[src/rtl/is_pkg.sv]
// Shared constants and helpers for the systolic-array sum collector.
package is_pkg;

    localparam int DEF_D_W        = 8;
    localparam int DEF_COLS       = 4;
    localparam int DEF_FIFO_DEPTH = 4;

    // A partial sum carries the full product width of two operands.
    function automatic int sum_width(input int d_w);
        return 2 * d_w;
    endfunction

    // Lane c of a packed row starts at bit c*s_w.
    function automatic int lane_lsb(input int lane, input int s_w);
        return lane * s_w;
    endfunction

endpackage

[src/rtl/is_sum_fifo.sv]
// Show-ahead FIFO for aligned rows; head is visible on rdata whenever empty is low.
module is_sum_fifo #(
    parameter int WIDTH = 64,
    parameter int DEPTH = 4
) (
    input  logic             clk,
    input  logic             rst,
    input  logic             push,
    input  logic             pop,
    input  logic [WIDTH-1:0] wdata,
    output logic [WIDTH-1:0] rdata,
    output logic             full,
    output logic             empty
);

    localparam int AW = $clog2(DEPTH);
    localparam logic [AW:0] PTR_ONE = (AW + 1)'(1);

    logic [AW:0]      wr_ptr_reg;
    logic [AW:0]      rd_ptr_reg;
    logic [WIDTH-1:0] mem [DEPTH];
    logic             do_push;
    logic             do_pop;

    // The extra pointer bit distinguishes full from empty when the indices match.
    assign empty = (wr_ptr_reg == rd_ptr_reg);
    assign full  = (wr_ptr_reg[AW] != rd_ptr_reg[AW]) &&
                   (wr_ptr_reg[AW-1:0] == rd_ptr_reg[AW-1:0]);

    assign do_pop  = pop && !empty;
    assign do_push = push && (!full || do_pop);

    always_ff @(posedge clk or negedge rst) begin
        if (!rst) begin
            wr_ptr_reg <= '0;
            rd_ptr_reg <= '0;
        end else begin
            if (do_push) begin
                wr_ptr_reg <= wr_ptr_reg + PTR_ONE;
            end
            if (do_pop) begin
                rd_ptr_reg <= rd_ptr_reg + PTR_ONE;
            end
        end
    end

    always_ff @(posedge clk) begin
        if (do_push) begin
            mem[wr_ptr_reg[AW-1:0]] <= wdata;
        end
    end

    assign rdata = mem[rd_ptr_reg[AW-1:0]];

endmodule

[src/rtl/is_sum_collector.sv]
// Deskews the bottom-row partial sums of a systolic array and queues whole rows.
// Define IS_COLLECT_RELU_EN to clamp negative lanes to zero as rows enter the FIFO.
module is_sum_collector
    import is_pkg::*;
#(
    parameter int D_W        = DEF_D_W,
    parameter int COLS       = DEF_COLS,
    parameter int FIFO_DEPTH = DEF_FIFO_DEPTH
) (
    input  logic                              clk,
    input  logic                              rst,
    input  logic                              in_valid,
    input  logic [COLS*sum_width(D_W)-1:0]    in_sum,
    input  logic                              clr_ovf,
    output logic                              out_valid,
    input  logic                              out_ready,
    output logic [COLS*sum_width(D_W)-1:0]    out_data,
    output logic                              ovf,
    output logic [7:0]                        row_cnt
);

    localparam int S_W   = sum_width(D_W);
    localparam int ROW_W = COLS * S_W;

    logic [COLS-2:0]  valid_pipe_reg;
    logic             aligned_valid;
    logic [ROW_W-1:0] aligned_row;
    logic [ROW_W-1:0] push_row;

    logic             fifo_full;
    logic             fifo_empty;
    logic             fifo_pop;
    logic             push_accept;
    logic             push_drop;
    logic [ROW_W-1:0] fifo_rdata;

    logic             ovf_reg;
    logic             ovf_next;
    logic [7:0]       row_cnt_reg;
    logic [7:0]       row_cnt_next;

    // Lane c arrives c cycles after lane 0, so it waits COLS-1-c cycles to line up.
    for (genvar gi = 0; gi < COLS; gi++) begin : g_lane
        localparam int STAGES = COLS - 1 - gi;
        localparam int LSB    = lane_lsb(gi, S_W);

        if (STAGES == 0) begin : g_direct
            assign aligned_row[LSB +: S_W] = in_sum[LSB +: S_W];
        end else begin : g_delay
            logic [S_W-1:0] dly_reg [STAGES];

            always_ff @(posedge clk or negedge rst) begin
                if (!rst) begin
                    for (int i = 0; i < STAGES; i++) begin
                        dly_reg[i] <= '0;
                    end
                end else begin
                    dly_reg[0] <= in_sum[LSB +: S_W];
                    for (int i = 1; i < STAGES; i++) begin
                        dly_reg[i] <= dly_reg[i-1];
                    end
                end
            end

            assign aligned_row[LSB +: S_W] = dly_reg[STAGES-1];
        end
    end

    always_ff @(posedge clk or negedge rst) begin
        if (!rst) begin
            valid_pipe_reg <= '0;
        end else begin
            valid_pipe_reg[0] <= in_valid;
            for (int i = 1; i < COLS - 1; i++) begin
                valid_pipe_reg[i] <= valid_pipe_reg[i-1];
            end
        end
    end

    assign aligned_valid = valid_pipe_reg[COLS-2];

    for (genvar gi = 0; gi < COLS; gi++) begin : g_relu
        localparam int LSB = lane_lsb(gi, S_W);
`ifdef IS_COLLECT_RELU_EN
        assign push_row[LSB +: S_W] = aligned_row[LSB + S_W - 1] ? '0 : aligned_row[LSB +: S_W];
`else
        assign push_row[LSB +: S_W] = aligned_row[LSB +: S_W];
`endif
    end

    // A pop in the same cycle frees the slot, so a full FIFO only drops without one.
    assign fifo_pop    = out_ready && !fifo_empty;
    assign push_accept = aligned_valid && (!fifo_full || fifo_pop);
    assign push_drop   = aligned_valid && fifo_full && !fifo_pop;

    is_sum_fifo #(
        .WIDTH (ROW_W),
        .DEPTH (FIFO_DEPTH)
    ) u_fifo (
        .clk   (clk),
        .rst   (rst),
        .push  (push_accept),
        .pop   (fifo_pop),
        .wdata (push_row),
        .rdata (fifo_rdata),
        .full  (fifo_full),
        .empty (fifo_empty)
    );

    always_comb begin
        ovf_next     = ovf_reg;
        row_cnt_next = row_cnt_reg;
        if (push_drop) begin
            ovf_next = 1'b1;
        end else if (clr_ovf) begin
            ovf_next = 1'b0;
        end
        if (push_accept) begin
            row_cnt_next = row_cnt_reg + 8'd1;
        end
    end

    always_ff @(posedge clk or negedge rst) begin
        if (!rst) begin
            ovf_reg     <= 1'b0;
            row_cnt_reg <= '0;
        end else begin
            ovf_reg     <= ovf_next;
            row_cnt_reg <= row_cnt_next;
        end
    end

    // Unwritten FIFO slots are masked so the output is clean whenever nothing is queued.
    assign out_valid = !fifo_empty;
    assign out_data  = fifo_empty ? '0 : fifo_rdata;
    assign ovf       = ovf_reg;
    assign row_cnt   = row_cnt_reg;

endmodule

[config.mk]
export PLATFORM = asap7
export DESIGN_NAME = is_sum_collector
export DESIGN_NICKNAME = d
export VERILOG_FILES = /design/src/rtl/is_pkg.sv /design/src/rtl/is_sum_fifo.sv /design/src/rtl/is_sum_collector.sv
export SDC_FILE = /design/constraint.sdc
export NUM_CORES = 1
export LEC_CHECK = 0
export BUFFER_PORTS_ARGS = -buffer_cell BUFx2_ASAP7_75t_R
export CAP_MARGIN = 20
export CELL_PAD_IN_SITES_DETAIL_PLACEMENT = 1
export CELL_PAD_IN_SITES_GLOBAL_PLACEMENT = 1
export CORE_ASPECT_RATIO = 0.9
export CORE_MARGIN = 1.5
export CORE_UTILIZATION = 35
export CORNER = TC
export DETAILED_ROUTE_END_ITERATION = 10
export GPL_TIMING_DRIVEN = 0
export HOLD_SLACK_MARGIN = 8.0
export PLACE_DENSITY_LB_ADDON = 0.1
export SKIP_CTS_REPAIR_TIMING = 1
export SLEW_MARGIN = 10
export SYNTH_ARGS = -nofsm -noshare
export SYNTH_HDL_FRONTEND = slang
export SYNTH_SLANG_ARGS = --single-unit
[constraint.sdc]
# times in ps, capacitances in fF
create_clock -name clk -period 257 [get_ports clk]
set_clock_uncertainty 10 [all_clocks]
set_input_delay 25.7 -clock clk [delete_from_list [all_inputs] [get_ports clk]]
set_output_delay 25.7 -clock clk [all_outputs]
set_load 1 [all_outputs]
Word level (Yosys, flattened, before mapping)
Memory sizes are Yosys's and may differ from the RTL's.
Index checks and enable logic that the tools add are counted.
Widths: inputs -> output; s select.
{"block": "op_classes", "n_eq_ne": 3, "mux": 5, "reduce_logical": 13, "addsub": 3}
{"op": "$mux 64", "n": 1}
{"op": "$add 8x1->8 const B", "n": 1}
{"op": "$logic_and 1x1->1", "n": 7}
{"op": "$add 3x1->3 const B", "n": 2}
{"op": "$mux 1", "n": 4}
{"op": "$eq 3x3->1", "n": 1}
{"op": "$logic_not 1->1", "n": 3}
{"op": "$eq 2x2->1", "n": 1}
{"op": "$logic_or 1x1->1", "n": 2}
{"op": "$reduce_bool 2->1", "n": 1}
{"op": "$ne 1x1->1", "n": 1}
{"block": "totals", "memories": 1, "input_bits": 69, "ram_bits": 256, "out_inout_bits": 74, "wordCells": 36, "ff_bits": 114}
{"memory": "u_fifo.mem", "words": 4, "word_bits": 64, "read_ports": 1, "rd_ports_with_merged_regs": 0, "write_ports": 1, "line": "is_sum_fifo.sv:21", "text": "logic [WIDTH-1:0] mem [DEPTH];"}

Logic depth before layout (Yosys ltp)
Gate-level depths: netlist (run 1).
{"block": "logic_depth", "word_depth": 8, "depth_mapped": 8, "mapped_depth_nobuf": 4}

By module
From an unflattened synthesis (run 1), not the netlist that was laid out.
{"block": "unflattened", "cells_unflattened": 1761, "hier_area_um2": 235.234}
{"module": "is_sum_fifo", "cells_each": 1450, "n_inst": 1, "seq_area_each_um2": 76.924, "area_per_inst_um2": 180.836}
{"module": "is_sum_collector", "cells_each": 311, "n_inst": 1, "seq_area_each_um2": 40.941, "area_per_inst_um2": 54.398}

Least setup slack after synthesis (run 1)
Ideal clock, no wire load.
{"block": "synth_timing", "kind": "reg2reg", "start": "register u_fifo.wr_ptr_reg[1]", "end": "memory u_fifo.mem[0][10]", "synth_period_minus_slack_ps": 278.2, "t_arrival_ps": 247.4, "setup_slack_ps": -21.2, "required_time_ps": 226.1, "stages_incl_launch_ff": 9, "path_buffers": 4, "setup_ps": 20.9, "cell_sequence": "DFFASRHQNx1 > BUFx3 > XOR2x2 > OR4x1 > BUFx6f > BUFx6f > BUFx3 > AND3x1 > AOI21x1"}
{"block": "synth_via", "elab_chain_len": 8, "word_cells_on_any_way": 13, "classes_between": "eq/ne (2); mux (2); reduce/logical (9)"}
{"item": "from (decl)", "line": "is_sum_fifo.sv:19", "text": "logic [AW:0] wr_ptr_reg;"}
{"item": "from (signal assigned)", "line": "is_sum_fifo.sv:39", "text": "wr_ptr_reg <= wr_ptr_reg + PTR_ONE;"}
{"item": "$eq 3x3->1 or $eq 2x2->1 (tied branches)", "line": "is_sum_fifo.sv:26, is_sum_fifo.sv:28"}
{"item": "$logic_not 1->1 or $logic_and 1x1->1 (tied branches)", "line": "is_sum_fifo.sv:30, is_sum_collector.sv:92, is_sum_fifo.sv:27"}
{"item": "$logic_and 1x1->1 or $logic_not 1->1 (tied branches)", "line": "is_sum_collector.sv:92, is_sum_fifo.sv:31, is_sum_collector.sv:93"}
{"item": "$logic_or 1x1->1 or $logic_and 1x1->1 (tied branches)", "line": "is_sum_collector.sv:93, is_sum_fifo.sv:30"}
{"item": "$logic_and 1x1->1 or $logic_or 1x1->1 (tied branches)", "line": "is_sum_collector.sv:93, is_sum_fifo.sv:31"}
{"item": "$logic_and 1x1->1", "line": "is_sum_fifo.sv:31", "text": "assign do_push = push && (!full || do_pop);"}
{"item": "$mux 1", "line": "is_sum_fifo.sv:48", "text": "if (do_push) begin"}
{"item": "$mux 1 (not written as such)", "line": "is_sum_fifo.sv:49", "text": "mem[wr_ptr_reg[AW-1:0]] <= wdata;"}
{"item": "to (decl)", "line": "is_sum_fifo.sv:21"}
Several ways; a longest one is shown, not always the timed one.

Final worst setup path (run 1)
{"block": "layout_timing", "start": "register u_fifo.rd_ptr_reg[0]", "end": "output out_data[50]"}
{"block": "layout_via", "elab_chain_len": 2, "word_cells_on_any_way": 3, "classes_between": "eq/ne (1); mux (1); memory (1)"}
{"item": "from (decl)", "line": "is_sum_fifo.sv:20", "text": "logic [AW:0] rd_ptr_reg;"}
{"item": "from (signal assigned)", "line": "is_sum_fifo.sv:42", "text": "rd_ptr_reg <= rd_ptr_reg + PTR_ONE;"}
{"item": "$mem_v2 4x64 or $eq 3x3->1 (tied branches)"}
{"item": "$mux 64 (*)", "line": "is_sum_collector.sv:135", "text": "assign out_data = fifo_empty ? '0 : fifo_rdata;"}
{"item": "to (decl)", "line": "is_sum_collector.sv:17", "text": "output logic [COLS*sum_width(D_W)-1:0] out_data,"}
Mark *: on every way between the ends. The rest lies on a longest branch, timed or not.

==> results of run 1 <==
worst max-delay path by stage:
stage | cells past startpoint | slack (ps) | endpoint | from
2_1_floorplan | 8 | -16 | u_fifo.mem[0][39]$_DFFE_PP_ | u_fifo.wr_ptr_reg[1]$_DFFE_PN0P_
3_3_place_gp | 7 | -57 | u_fifo.mem[2][3]$_DFFE_PP_ | u_fifo.rd_ptr_reg[1]$_DFFE_PN0P_
3_5_place_dp | 7 | -58 | u_fifo.mem[2][3]$_DFFE_PP_ | u_fifo.rd_ptr_reg[1]$_DFFE_PN0P_
4_1_cts | 7 | -157 | out_data[50] | u_fifo.rd_ptr_reg[1]$_DFFE_PN0P_
5_1_grt | 6 | -145 | out_data[50] | u_fifo.rd_ptr_reg[0]$_DFFE_PN0P_
6_report | 6 | -132 | out_data[50] | u_fifo.rd_ptr_reg[0]$_DFFE_PN0P_
power by group through the flow:
stage / clock [W] / sequential [W] / combinational (W)
2_1_floorplan: 0 / 0.00317 / 0.00331
3_3_place_gp: 0 / 0.00321 / 0.00431
3_5_place_dp: 0 / 0.00322 / 0.00434
4_1_cts: 0.00133 / 0.00316 / 0.00436
5_1_grt: 0.00137 / 0.00320 / 0.00517
6_report: 0.00131 / 0.00316 / 0.00492
logic make-up after synthesis:
kind of cell / share of synthesized area, %
flops: 51.3
other cells: 0.0190
buf+inv: 9.08
simple gates: 12.0
compound gates: 26.2
xor+xnor: 1.34
critical path: cells and delay by family (launching register included):
kind / cells / cell delay, ps
xor+xnor: 1 / 37
compound gates: 1 / 21
buf+inv: 3 / 75
simple gates: 1 / 43
flops: 1 / 80
stage by stage:
step           setup TNS [ps]  std cells
2_1_floorplan           -2976       1722
3_3_place_gp           -13118       2087
3_5_place_dp           -13273       2089
4_1_cts                -20761       2129
5_1_grt                -26141       2561
6_report               -23549       2561
final cells by class:
type / instances / area, sq um
Timing Repair Buffer: 574 / 47.4
Tie cell: 114 / 4.99
Clock buffer: 30 / 8.14
Fill cell: 4189 / 343
Sequential cell: 370 / 118
Tap cell: 223 / 6.50
Clock inverter: 10 / 0.773
Inverter: 224 / 9.81
Buffer: 136 / 17.3
Multi-Input combinational cell: 880 / 91.4
layer usage:
metal  vias to the layer above  track usage, %  part of all wire, %
M7                           -               0                    0
M6                           0               0                    0
M5                           0            1.64                  2.7
M4                         130            1.38                  5.4
M3                         612            16.2                   50
M2                        9920            20.1                   42
M1                        6653               -                    -
cells in the final DEF, fill, tap and decap left out, drive strengths merged:
| master | count |
|---|---|
| AND2 | 1 |
| AND3 | 130 |
| AND4 | 2 |
| AO21 | 32 |
| AOI21 | 193 |
| BUF | 740 |
| DFFASRHQN | 114 |
| DFFHQN | 256 |
| INV | 234 |
| NAND2 | 132 |
| NOR2 | 3 |
| OA21 | 193 |
| OA211 | 128 |
| OAI22 | 1 |
| OR3 | 40 |
| OR4 | 5 |
| OR5 | 1 |
| TIEHI | 114 |
| XNOR2 | 15 |
| XOR2 | 4 |
==> reports/qor.log, run 1 <==
[worst_setup_path] highest-delay cell along the critical path DFFASRHQNx1_ASAP7_75t_R
[cells_and_area] Largest register FFs 256
[cts] clock sink count 370
[cells_and_area] final core area utilization 47.0%
[timing] Tightest Pin Transition 171 ps
[floorplanning] core area 648 sq um
[routing] # DRC 0
[timing] number of slew-limit violations in the final report 0
[routing] Post-DRT Antenna Nets 0
[floorplanning] die height 27.3 um
[cells_and_area] post-route cell area 304 sq um
[global_route] number of global-route vias before repair 14300
[floorplanning] Die Footprint 819 sq um
[cells_and_area] P&R area growth vs syn 32.4%
[cts] clock tree root buffer cell BUFx8_ASAP7_75t_R
[min_path] worst hold path cell count 6
[power] proportion of power drawn by the clock network 13.9%
[worst_setup_path] kind of critical path reg2out
[place] worst-case setup slack after placement -58.2 ps
[floorplanning] cell row count 89
[power] Power Density 30800 mW/mm^2
[routing] count of TritonRoute iterations in the first routing pass 5
[worst_setup_path] reg-to-reg setup timing slack -76 ps
[cells_and_area] net total in the final layout 2391
[place] Port Buffer Count 142
[synth] Distinct cells, synth 28
[timing] final setup margin -132 ps
[timing] final number of setup-violating endpoints 335
[timing] worst slew margin relative to its limit 46.6%
[synth] fraction of the yosys area taken by sequential cells 51.3%
[cts] clock input transition at the sequential cells of the worst setup and hold paths 18 ps
[cts] CTS tree built
[min_path] Worst Hold Endpoint u_fifo.mem[0][62]$_DFFE_PP_
[place] placed inst area 255 sq um
[power] worst voltage drop across the vdd grid 0.0106 V
[timing] share of the clock period used by the worst path after layout 151%
[synth] largest cells by area after synthesis DFFHQNx1_ASAP7_75t_R (32%), DFFASRHQNx1_ASAP7_75t_R (19%), AOI21x1_ASAP7_75t_R (9.8%)
[cells_and_area] number of diodes 0
[worst_setup_path] largest fanout on the critical path 10
[timing] Final Hold Fails 0
[cells_and_area] fraction of layout instances using a drive strength above 1 47.5%
[power] Int Pwr 0.00612 W
[synth] Yosys warning count 1
[global_route] aggregate global routing overflow 0
[worst_setup_path] series of cell instances along the critical path XOR2x2 > OR3x2 > BUFx6f > BUFx6f > OA21x2 > BUFx2
[global_route] GRT Total Usage 8.07%
[worst_setup_path] crit path DAT 354 ps
[floorplanning] starting density of the core 35.5%
[power] combinational cell fraction of total power 52.4%
[power] switching power as a share of total power 34.7%
[worst_setup_path] length in cells of the worst reg-to-reg path 11
[routing] Vias 17300
[synth] synthesized netlist cell count 1609
[synth] most used flip-flop cell after synthesis DFFHQNx1_ASAP7_75t_R
[routing] detailed router's first-iteration violation count 332
[timing] min Tclk post-route 389 ps
[run_status] failing checks setup timing
[worst_setup_path] Crit Reg-Reg Startpoint u_fifo.wr_ptr_reg[1]$_DFFE_PN0P_
[floorplanning] width of the chip 30.0 um
[synth] Synth area leader DFFHQNx1_ASAP7_75t_R
[synth] cell area after synthesis 230 sq um
[synth] post-synth top area share 32.5%
[routing] routed length on M3 3170 um
[run_status] outcome complete, but fails checks
[worst_setup_path] element type at the critical path end output port
[cts] insertion delay of the later-clocked pin in the worst-skew pair 95 ps
[place] post-DP HPWL 4000 um
[power] switching power summed over all nets 0.00326 W
[routing] wire length the detailed router placed on M2 2710 um
[power] Total Power 0.00938 W
[routing] post-detailed-route via-to-cell ratio 6.76
[floorplanning] Boundary Pins 143
[timing] Max Clk Rate 2570 MHz
[worst_setup_path] cell with the most instances on the worst path BUFx6f_ASAP7_75t_R
[routing] sum of routed wire length over all layers 6400 um
[synth] count leader, synth DFFHQNx1_ASAP7_75t_R
[routing] wire per inst 2.50 um
[global_route] first-pass GRT wire length 8310 um
[synth] Synth top cells by count DFFHQNx1_ASAP7_75t_R (256), INVx1_ASAP7_75t_R (224), AOI21x1_ASAP7_75t_R (193), OA21x2_ASAP7_75t_R (193), AND3x1_ASAP7_75t_R (130)
[power] Pleak 267 nW
[worst_setup_path] Worst setup SP type flip-flop
[place] weighted congestion at the end of routability-driven global placement 0.545
[flow_run] max-cap check violation count 0
[worst_setup_path] required time of the worst setup path 221 ps
[global_route] maximum number of pins on one net before global-route repair 41
[synth] register bit total from synthesis 370
[cts] CTS H-Tree Depth 1
[synth] mean cell area of the mapped netlist 0.143 sq um
[worst_setup_path] delay contributed by the slowest stage of the critical path 80 ps
[min_path] class of the tightest hold or removal check in2reg
[cts] Max Root-Sink Buffers 3
[min_path] hold path start in_sum[62]
[synth] Synth async-reset ratio 30.8%
[cts] number of buffers inserted during clock tree synthesis 22
[timing] setup repair after global routing missed its margin true
[power] Flop pwr share 33.7%
[routing] routed wire length on M4 345 um
[timing] post-route worst hold slack 11.5 ps
[worst_setup_path] capture point of the worst reg-to-reg path u_fifo.mem[3][62]$_DFFE_PP_
Power figures use the tool's default switching activity.
==> run 2: changes to the inputs <==
--- a/config.mk
+++ b/config.mk
@@ -21,4 +21,6 @@
 export SLEW_MARGIN = 10
 export SYNTH_ARGS = -nofsm -noshare
 export SYNTH_HDL_FRONTEND = slang
+export SYNTH_HIERARCHICAL = 1
+export SYNTH_MINIMUM_KEEP_SIZE = 0
 export SYNTH_SLANG_ARGS = --single-unit
==> run 2 against run 1 <==
  * The run still ends with setup timing unresolved
  * Critical endpoint is now u_fifo/mem[0][55]$_DFFE_PP_
  * Critical path depth rose by 7
  * Non-clock buffer count fell by 35
  * Critical path type is now reg2reg
  * Largest cell class unchanged
  * Synthesized cell count rose by 9.4%
==> reports/qor.log, run 2 <==
[flow_run] max-cap check violation count 0
[global_route] first-pass GRT wire length 8660 um
[power] switching power summed over all nets 0.00334 W
[power] proportion of power drawn by the clock network 13.7%
[cells_and_area] net total in the final layout 2508
[worst_setup_path] element type at the critical path end flip-flop
[synth] count leader, synth INVx1_ASAP7_75t_R
[global_route] maximum number of pins on one net before global-route repair 48
[routing] wire length the detailed router placed on M2 2740 um
[routing] detailed router's first-iteration violation count 319
[cells_and_area] Largest register FFs 256
[worst_setup_path] largest fanout on the critical path 8
[min_path] class of the tightest hold or removal check in2async
[synth] Synth area leader DFFHQNx1_ASAP7_75t_R
[run_status] outcome complete, but fails checks
[cells_and_area] multi-input logic area 90.8 sq um
[cts] CTS tree built
[timing] Tightest Pin Transition 153 ps
[cts] Max Root-Sink Buffers 3
[synth] Synth top cells by count INVx1_ASAP7_75t_R (309), DFFHQNx1_ASAP7_75t_R (256), AO21x1_ASAP7_75t_R (229)
[floorplanning] width of the chip 30.3 um
[worst_setup_path] Worst setup SP type flip-flop
[power] Power Density 32200 mW/mm^2
[synth] Distinct cells, synth 29
[routing] routed wire length on M4 346 um
[floorplanning] die height 27.6 um
[synth] mean cell area of the mapped netlist 0.134 sq um
[synth] largest cells by area after synthesis DFFHQNx1_ASAP7_75t_R (32%), DFFASRHQNx1_ASAP7_75t_R (18%), AO21x1_ASAP7_75t_R (8.5%)
[timing] setup repair after global routing missed its margin true
[timing] final number of setup-violating endpoints 336
[worst_setup_path] kind of critical path reg2reg
[cells_and_area] number of diodes 0
[cells_and_area] Filler cells 4417
[routing] wire per inst 2.40 um
[cts] number of buffers inserted during clock tree synthesis 22
[floorplanning] Boundary Pins 143
[timing] Final Hold Fails 0
[place] weighted congestion at the end of routability-driven global placement 0.556
[timing] number of slew-limit violations in the final report 0
[power] worst voltage drop across the vdd grid 0.0136 V
[cells_and_area] number of cells in the finished layout apart from fillers 2681
[cells_and_area] post-route cell area 302 sq um
[synth] Synth async-reset ratio 30.8%
[cts] clock sink count 370
[floorplanning] Die Footprint 837 sq um
[worst_setup_path] crit path DAT 484 ps
[cells_and_area] P&R area growth vs syn 28.2%
[routing] routed length on M3 3200 um
[routing] Vias 17600
[place] number of cells after detailed placement 2243
[power] combinational cell fraction of total power 54.0%
[synth] post-synth top area share 31.7%
[power] Flop pwr share 32.3%
[synth] register bit total from synthesis 370
[power] Pleak 257 nW
[synth] Yosys warning count 33
[timing] post-route worst hold slack 12.9 ps
[worst_setup_path] Crit Reg-Reg Startpoint u_fifo/rd_ptr_reg[1]$_DFFE_PN0P_
[place] post-DP HPWL 4040 um
[timing] final setup margin -160 ps
[floorplanning] core area 663 sq um
[timing] worst slew margin relative to its limit 52.3%
[floorplanning] starting density of the core 35.5%
[place] placed inst area 260 sq um
[worst_setup_path] timing startpoint of the critical path u_fifo/rd_ptr_reg[1]$_DFFE_PN0P_
[routing] sum of routed wire length over all layers 6440 um
[global_route] number of global-route vias before repair 15100
[cts] insertion delay of the later-clocked pin in the worst-skew pair 95 ps
[synth] fraction of the yosys area taken by sequential cells 50.1%
[cells_and_area] FF+latch area 118 sq um
[run_status] failing checks setup timing
[worst_setup_path] length in cells of the worst reg-to-reg path 13
[routing] Post-DRT Antenna Nets 0
[global_route] aggregate global routing overflow 0
[power] Int Pwr 0.00635 W
[routing] post-detailed-route via-to-cell ratio 6.57
[place] Port Buffer Count 142
[worst_setup_path] critical path endpoint u_fifo/mem[0][55]$_DFFE_PP_
[synth] cell area after synthesis 235 sq um
[worst_setup_path] required time of the worst setup path 324 ps
[cells_and_area] most common cell after layout, fill and taps aside BUFx2_ASAP7_75t_R
[worst_setup_path] capture point of the worst reg-to-reg path u_fifo/mem[0][55]$_DFFE_PP_
[floorplanning] cell row count 90
[timing] min Tclk post-route 417 ps
[cts] clock tree root buffer cell BUFx8_ASAP7_75t_R
[timing] Max Clk Rate 2400 MHz
[routing] # DRC 0
[routing] count of TritonRoute iterations in the first routing pass 4
[worst_setup_path] reg-to-reg setup timing slack -160 ps
[cts] CTS H-Tree Depth 1
[cells_and_area] fraction of layout instances using a drive strength above 1 41.9%
[synth] synthesized netlist cell count 1761
[power] switching power as a share of total power 34.5%
[synth] most used flip-flop cell after synthesis DFFHQNx1_ASAP7_75t_R
[global_route] GRT Total Usage 8.13%
[cts] clock input transition at the sequential cells of the worst setup and hold paths 16 ps
[cells_and_area] leading cell types in the layout, fill and taps excluded BUFx2_ASAP7_75t_R (539), INVx1_ASAP7_75t_R (307), DFFHQNx1_ASAP7_75t_R (256)
[timing] share of the clock period used by the worst path after layout 162%
run 2: cells by family (layout without fill, tap and decap cells):
| kind of cell | Yosys count | in the layout | synth area share [%] |
|---|---|---|---|
| AO/OA/AOI/OAI | 518 | 518 | 21.9 |
| XOR/XNOR | 17 | 17 | 1.17 |
| buffers and inverters | 443 | 1024 | 11.4 |
| flip-flops | 370 | 370 | 50.1 |
| other | 2 | 114 | 0.0372 |
| AND/OR/NAND/NOR | 411 | 412 | 15.4 |
run 2: worst min path at each step:
stage | startpoint | to | slack [ps] | cells past startpoint
2_1_floorplan | rst | aligned_row[0]$_DFF_PN0_ | -5 | 0
3_3_place_gp | in_sum[25] | g_lane[1].g_delay.dly_reg[25]$_DFF_PN0_ | 21 | 1
3_5_place_dp | in_sum[46] | g_lane[2].g_delay.dly_reg[14]$_DFF_PN0_ | 21 | 1
4_1_cts | in_sum[2] | g_lane[0].g_delay.dly_reg[34]$_DFF_PN0_ | -84 | 1
5_1_grt | in_sum[57] | u_fifo/mem[1][57]$_DFFE_PP_ | 11 | 6
6_report | rst | g_lane[1].g_delay.dly_reg[19]$_DFF_PN0_ | 13 | 5
run 2: cell type report:
class	count	share of cell area [%]
Tap cell	226	2.19
Multi-Input combinational cell	947	30.1
Inverter	309	4.50
Clock inverter	2	0.0387
Buffer	132	5.75
Sequential cell	370	39.1
Clock buffer	38	3.01
Timing Repair Buffer	543	13.6
Tie cell	114	1.65
run 2: worst max-delay path, cell delays in order (launching register included):
cell and delay [ps]:
DFFASRHQNx1_ASAP7_75t_R 61, BUFx6f_ASAP7_75t_R 25, XOR2x2_ASAP7_75t_R 28, OR3x1_ASAP7_75t_R 41
INVx2_ASAP7_75t_R 17, INVx3_ASAP7_75t_R 11, BUFx6f_ASAP7_75t_R 22, AND2x4_ASAP7_75t_R 23
OR4x1_ASAP7_75t_R 40, BUFx6f_ASAP7_75t_R 27, NAND2x2_ASAP7_75t_R 23, BUFx6f_ASAP7_75t_R 27
BUFx4f_ASAP7_75t_R 23, AO21x2_ASAP7_75t_R 20
run 2: power groups by stage:
| stage | Sequential (W) | Clock (W) | Combinational, W |
|---|---|---|---|
| floorplan | 0.00316 | 0 | 0.00384 |
| global placement | 0.00319 | 0 | 0.00486 |
| detailed placement | 0.00319 | 0 | 0.00490 |
| CTS | 0.00314 | 0.00135 | 0.00492 |
| global route | 0.00316 | 0.00140 | 0.00550 |
| finish | 0.00313 | 0.00133 | 0.00523 |
run 2: layer usage:
layer	share of wire [%]	up-vias	track usage (%)
M6	0	0	0
M3	50	597	16.5
M1	-	6886	-
M5	2.4	2	1.28
M2	43	10000	20.1
M7	0	-	0
M4	5.4	119	1.64
run 2: per-stage QoR:
step	worst slack [ps]	power (W)	setup TNS [ps]	utilization (%)
floorplan	-133	0.00700	-34743	-
global placement	-190	0.00805	-51418	39.1
detailed placement	-191	0.00809	-51479	39.2
CTS	-194	0.00941	-58191	40.6
global route	-168	0.0101	-52793	45.5
finish	-160	0.00970	-48890	45.5
==> run 3: changes to the inputs <==
--- a/config.mk
+++ b/config.mk
@@ -5,7 +5,7 @@
 export SDC_FILE = /design/constraint.sdc
 export NUM_CORES = 1
 export LEC_CHECK = 0
-export BUFFER_PORTS_ARGS = -buffer_cell BUFx2_ASAP7_75t_R
+export BUFFER_PORTS_ARGS = -buffer_cell BUFx4_ASAP7_75t_R
 export CAP_MARGIN = 20
 export CELL_PAD_IN_SITES_DETAIL_PLACEMENT = 1
 export CELL_PAD_IN_SITES_GLOBAL_PLACEMENT = 1
==> run 3 against run 2 <==
  * Register-to-register slack about the same
  * Final cell count fell by 0.97%
  * Worst hold slack gained 0.84 ps
  * First-iteration DRC count shrank 19%
  * Global-route usage about the same
  * The flow still finishes with violations (setup timing)
  * Count of clock-buffer cells in the layout fell by 4
  * Core utilization is 1.0 points higher
  * Cell area up 2.3%
  * Non-clock buffer count decreased by 25
  * Critical endpoint is now u_fifo/mem[1][4]$_DFFE_PP_
  * Critical path depth unchanged
  * Critical path type unchanged
  * Sequential cell count unchanged
==> reports/qor.log, run 3 (same netlist as run 2, synthesis figures left out) <==
[place] worst-case setup slack after placement -192 ps
[flow_run] max-cap check violation count 0
[cells_and_area] P&R area growth vs syn 31.1%
[routing] count of TritonRoute iterations in the first routing pass 3
[timing] Max Clk Rate 2400 MHz
[run_status] failing checks setup timing
[global_route] GRT Total Usage 8.09%
[routing] post-detailed-route via-to-cell ratio 6.60
[floorplanning] Die Footprint 837 sq um
[cells_and_area] number of cells in the finished layout apart from fillers 2655
[cts] clock input transition at the sequential cells of the worst setup and hold paths 19 ps
[worst_setup_path] highest-delay cell along the critical path DFFASRHQNx1_ASAP7_75t_R
[place] number of cells after detailed placement 2243
[routing] routed wire length on M4 377 um
[worst_setup_path] series of cell instances along the critical path BUFx6f > XOR2x2 > OR3x1 > INVx2 > INVx3 > BUFx12f > AND2x4 > OR4x1 > BUFx6f > BUFx6f > AND2x6 > BUFx6f > AO21x1
[timing] min Tclk post-route 416 ps
[timing] Tightest Pin Transition 152 ps
[worst_setup_path] largest fanout on the critical path 7
[worst_setup_path] element type at the critical path end flip-flop
[place] weighted congestion at the end of routability-driven global placement 0.551
[worst_setup_path] reg-to-reg setup timing slack -159 ps
[global_route] aggregate global routing overflow 0
[floorplanning] die height 27.6 um
[routing] detailed router's first-iteration violation count 257
[timing] final number of setup-violating endpoints 336
[routing] wire length the detailed router placed on M2 2760 um
[global_route] number of global-route vias before repair 14800
[timing] Final Hold Fails 0
[cells_and_area] Filler cells 4321
[routing] routed length on M3 3140 um
[routing] Vias 17500
[cells_and_area] leading cell types in the layout, fill and taps excluded BUFx2_ASAP7_75t_R (350), INVx1_ASAP7_75t_R (305), DFFHQNx1_ASAP7_75t_R (256)
[cts] number of buffers inserted during clock tree synthesis 22
[floorplanning] width of the chip 30.3 um
[worst_setup_path] delay contributed by the slowest stage of the critical path 61 ps
[timing] final setup margin -159 ps
[floorplanning] Boundary Pins 143
[timing] number of slew-limit violations in the final report 0
[global_route] maximum number of pins on one net before global-route repair 48
[place] Port Buffer Count 142
[worst_setup_path] kind of critical path reg2reg
[cells_and_area] most common cell after layout, fill and taps aside BUFx2_ASAP7_75t_R
[routing] wire per inst 2.42 um
[timing] worst slew margin relative to its limit 52.4%
[cells_and_area] net total in the final layout 2483
[cells_and_area] number of diodes 0
[place] post-DP HPWL 4060 um
[cts] insertion delay of the later-clocked pin in the worst-skew pair 94 ps
[worst_setup_path] cell with the most instances on the worst path BUFx6f_ASAP7_75t_R
[timing] setup tns final -48126 ps
[global_route] first-pass GRT wire length 8630 um
[cts] clock sink count 370
[routing] Post-DRT Antenna Nets 0
[run_status] outcome complete, but fails checks
[power] Power Density 32900 mW/mm^2
[timing] setup repair after global routing missed its margin true
[power] worst voltage drop across the vdd grid 0.0111 V
[routing] sum of routed wire length over all layers 6430 um
[worst_setup_path] required time of the worst setup path 329 ps
[cells_and_area] Largest register FFs 256
[min_path] class of the tightest hold or removal check in2reg
[cts] CTS H-Tree Depth 1
[power] Pleak 275 nW
[cts] CTS tree built
[floorplanning] starting density of the core 35.5%
[cts] clock tree root buffer cell BUFx8_ASAP7_75t_R
[worst_setup_path] Worst setup SP type flip-flop
[cts] Max Root-Sink Buffers 3
[routing] # DRC 0
[floorplanning] core area 663 sq um
[timing] share of the clock period used by the worst path after layout 162%
[worst_setup_path] crit path DAT 489 ps
[cells_and_area] fraction of layout instances using a drive strength above 1 41.4%
[floorplanning] cell row count 90
## run 3: per-layer routing
| layer | global-route usage (%) | vias up | share of wire (%) |
|---|---|---|---|
| M2 | 20.0 | 9914 | 43 |
| M4 | 1.80 | 119 | 5.9 |
| M5 | 1.19 | 2 | 2.3 |
| M1 | - | 6835 | - |
| M3 | 16.4 | 664 | 49 |
| M6 | 0 | 0 | 0 |
| M7 | 0 | - | 0 |
## run 3: worst paths after layout
check / cells after the start / endpoint / startpoint
max: 13 / u_fifo/mem[1][4]$_DFFE_PP_ / u_fifo/rd_ptr_reg[1]$_DFFE_PN0P_
min: 6 / g_lane[2].g_delay.dly_reg[10]$_DFF_PN0_ / in_sum[42]
max reg2reg: 13 / u_fifo/mem[1][4]$_DFFE_PP_ / u_fifo/rd_ptr_reg[1]$_DFFE_PN0P_
min reg2reg: 1 / g_lane[0].g_delay.dly_reg[19]$_DFF_PN0_ / g_lane[0].g_delay.dly_reg[35]$_DFF_PN0_
max in group asynchronous: 6 / u_fifo/wr_ptr_reg[0]$_DFFE_PN0P_ / rst
min in group asynchronous: 5 / g_lane[1].g_delay.dly_reg[19]$_DFF_PN0_ / rst
## run 3: area by class of cell
class / instances / area (sq um) / area share, %
clock buffer: 34 / 8.78 / 2.85
clock inverter: 5 / 0.481 / 0.156
sequential: 370 / 118 / 38.2
tap: 226 / 6.59 / 2.14
tie: 114 / 4.99 / 1.62
multi-input combinational: 947 / 90.8 / 29.4
inverter: 309 / 13.6 / 4.41
timing repair buffer: 523 / 45.7 / 14.8
buffer: 127 / 19.7 / 6.37
## run 3: report_power, final
part / internal (W) / leakage, nW / switching, W / total, W
Clock: 0.000721 / 14.1 / 0.000617 / 0.00134
Combinational: 0.00325 / 182 / 0.00244 / 0.00569
Sequential: 0.00279 / 79.2 / 0.000340 / 0.00313
Total: 0.00676 / 275 / 0.00340 / 0.0102
## run 3: worst max-delay path: cells and delay by family (launching register included)
family          cells  cell delay [ps]
flops               1               61
simple gates        4              125
compound gates      1               21
xor+xnor            1               28
buf+inv             7              148
## run 3: per-stage QoR
stage	area, sq um	power, W	util, %	hold WS (ps)
finish	308	0.0102	46.5	13.8
global placement	263	0.00828	39.7	28.2
global route	308	0.0105	46.5	7.72
CTS	273	0.00964	41.2	-79.5
detailed placement	264	0.00832	39.8	28.3
floorplan	242	0.00700	-	-5.46
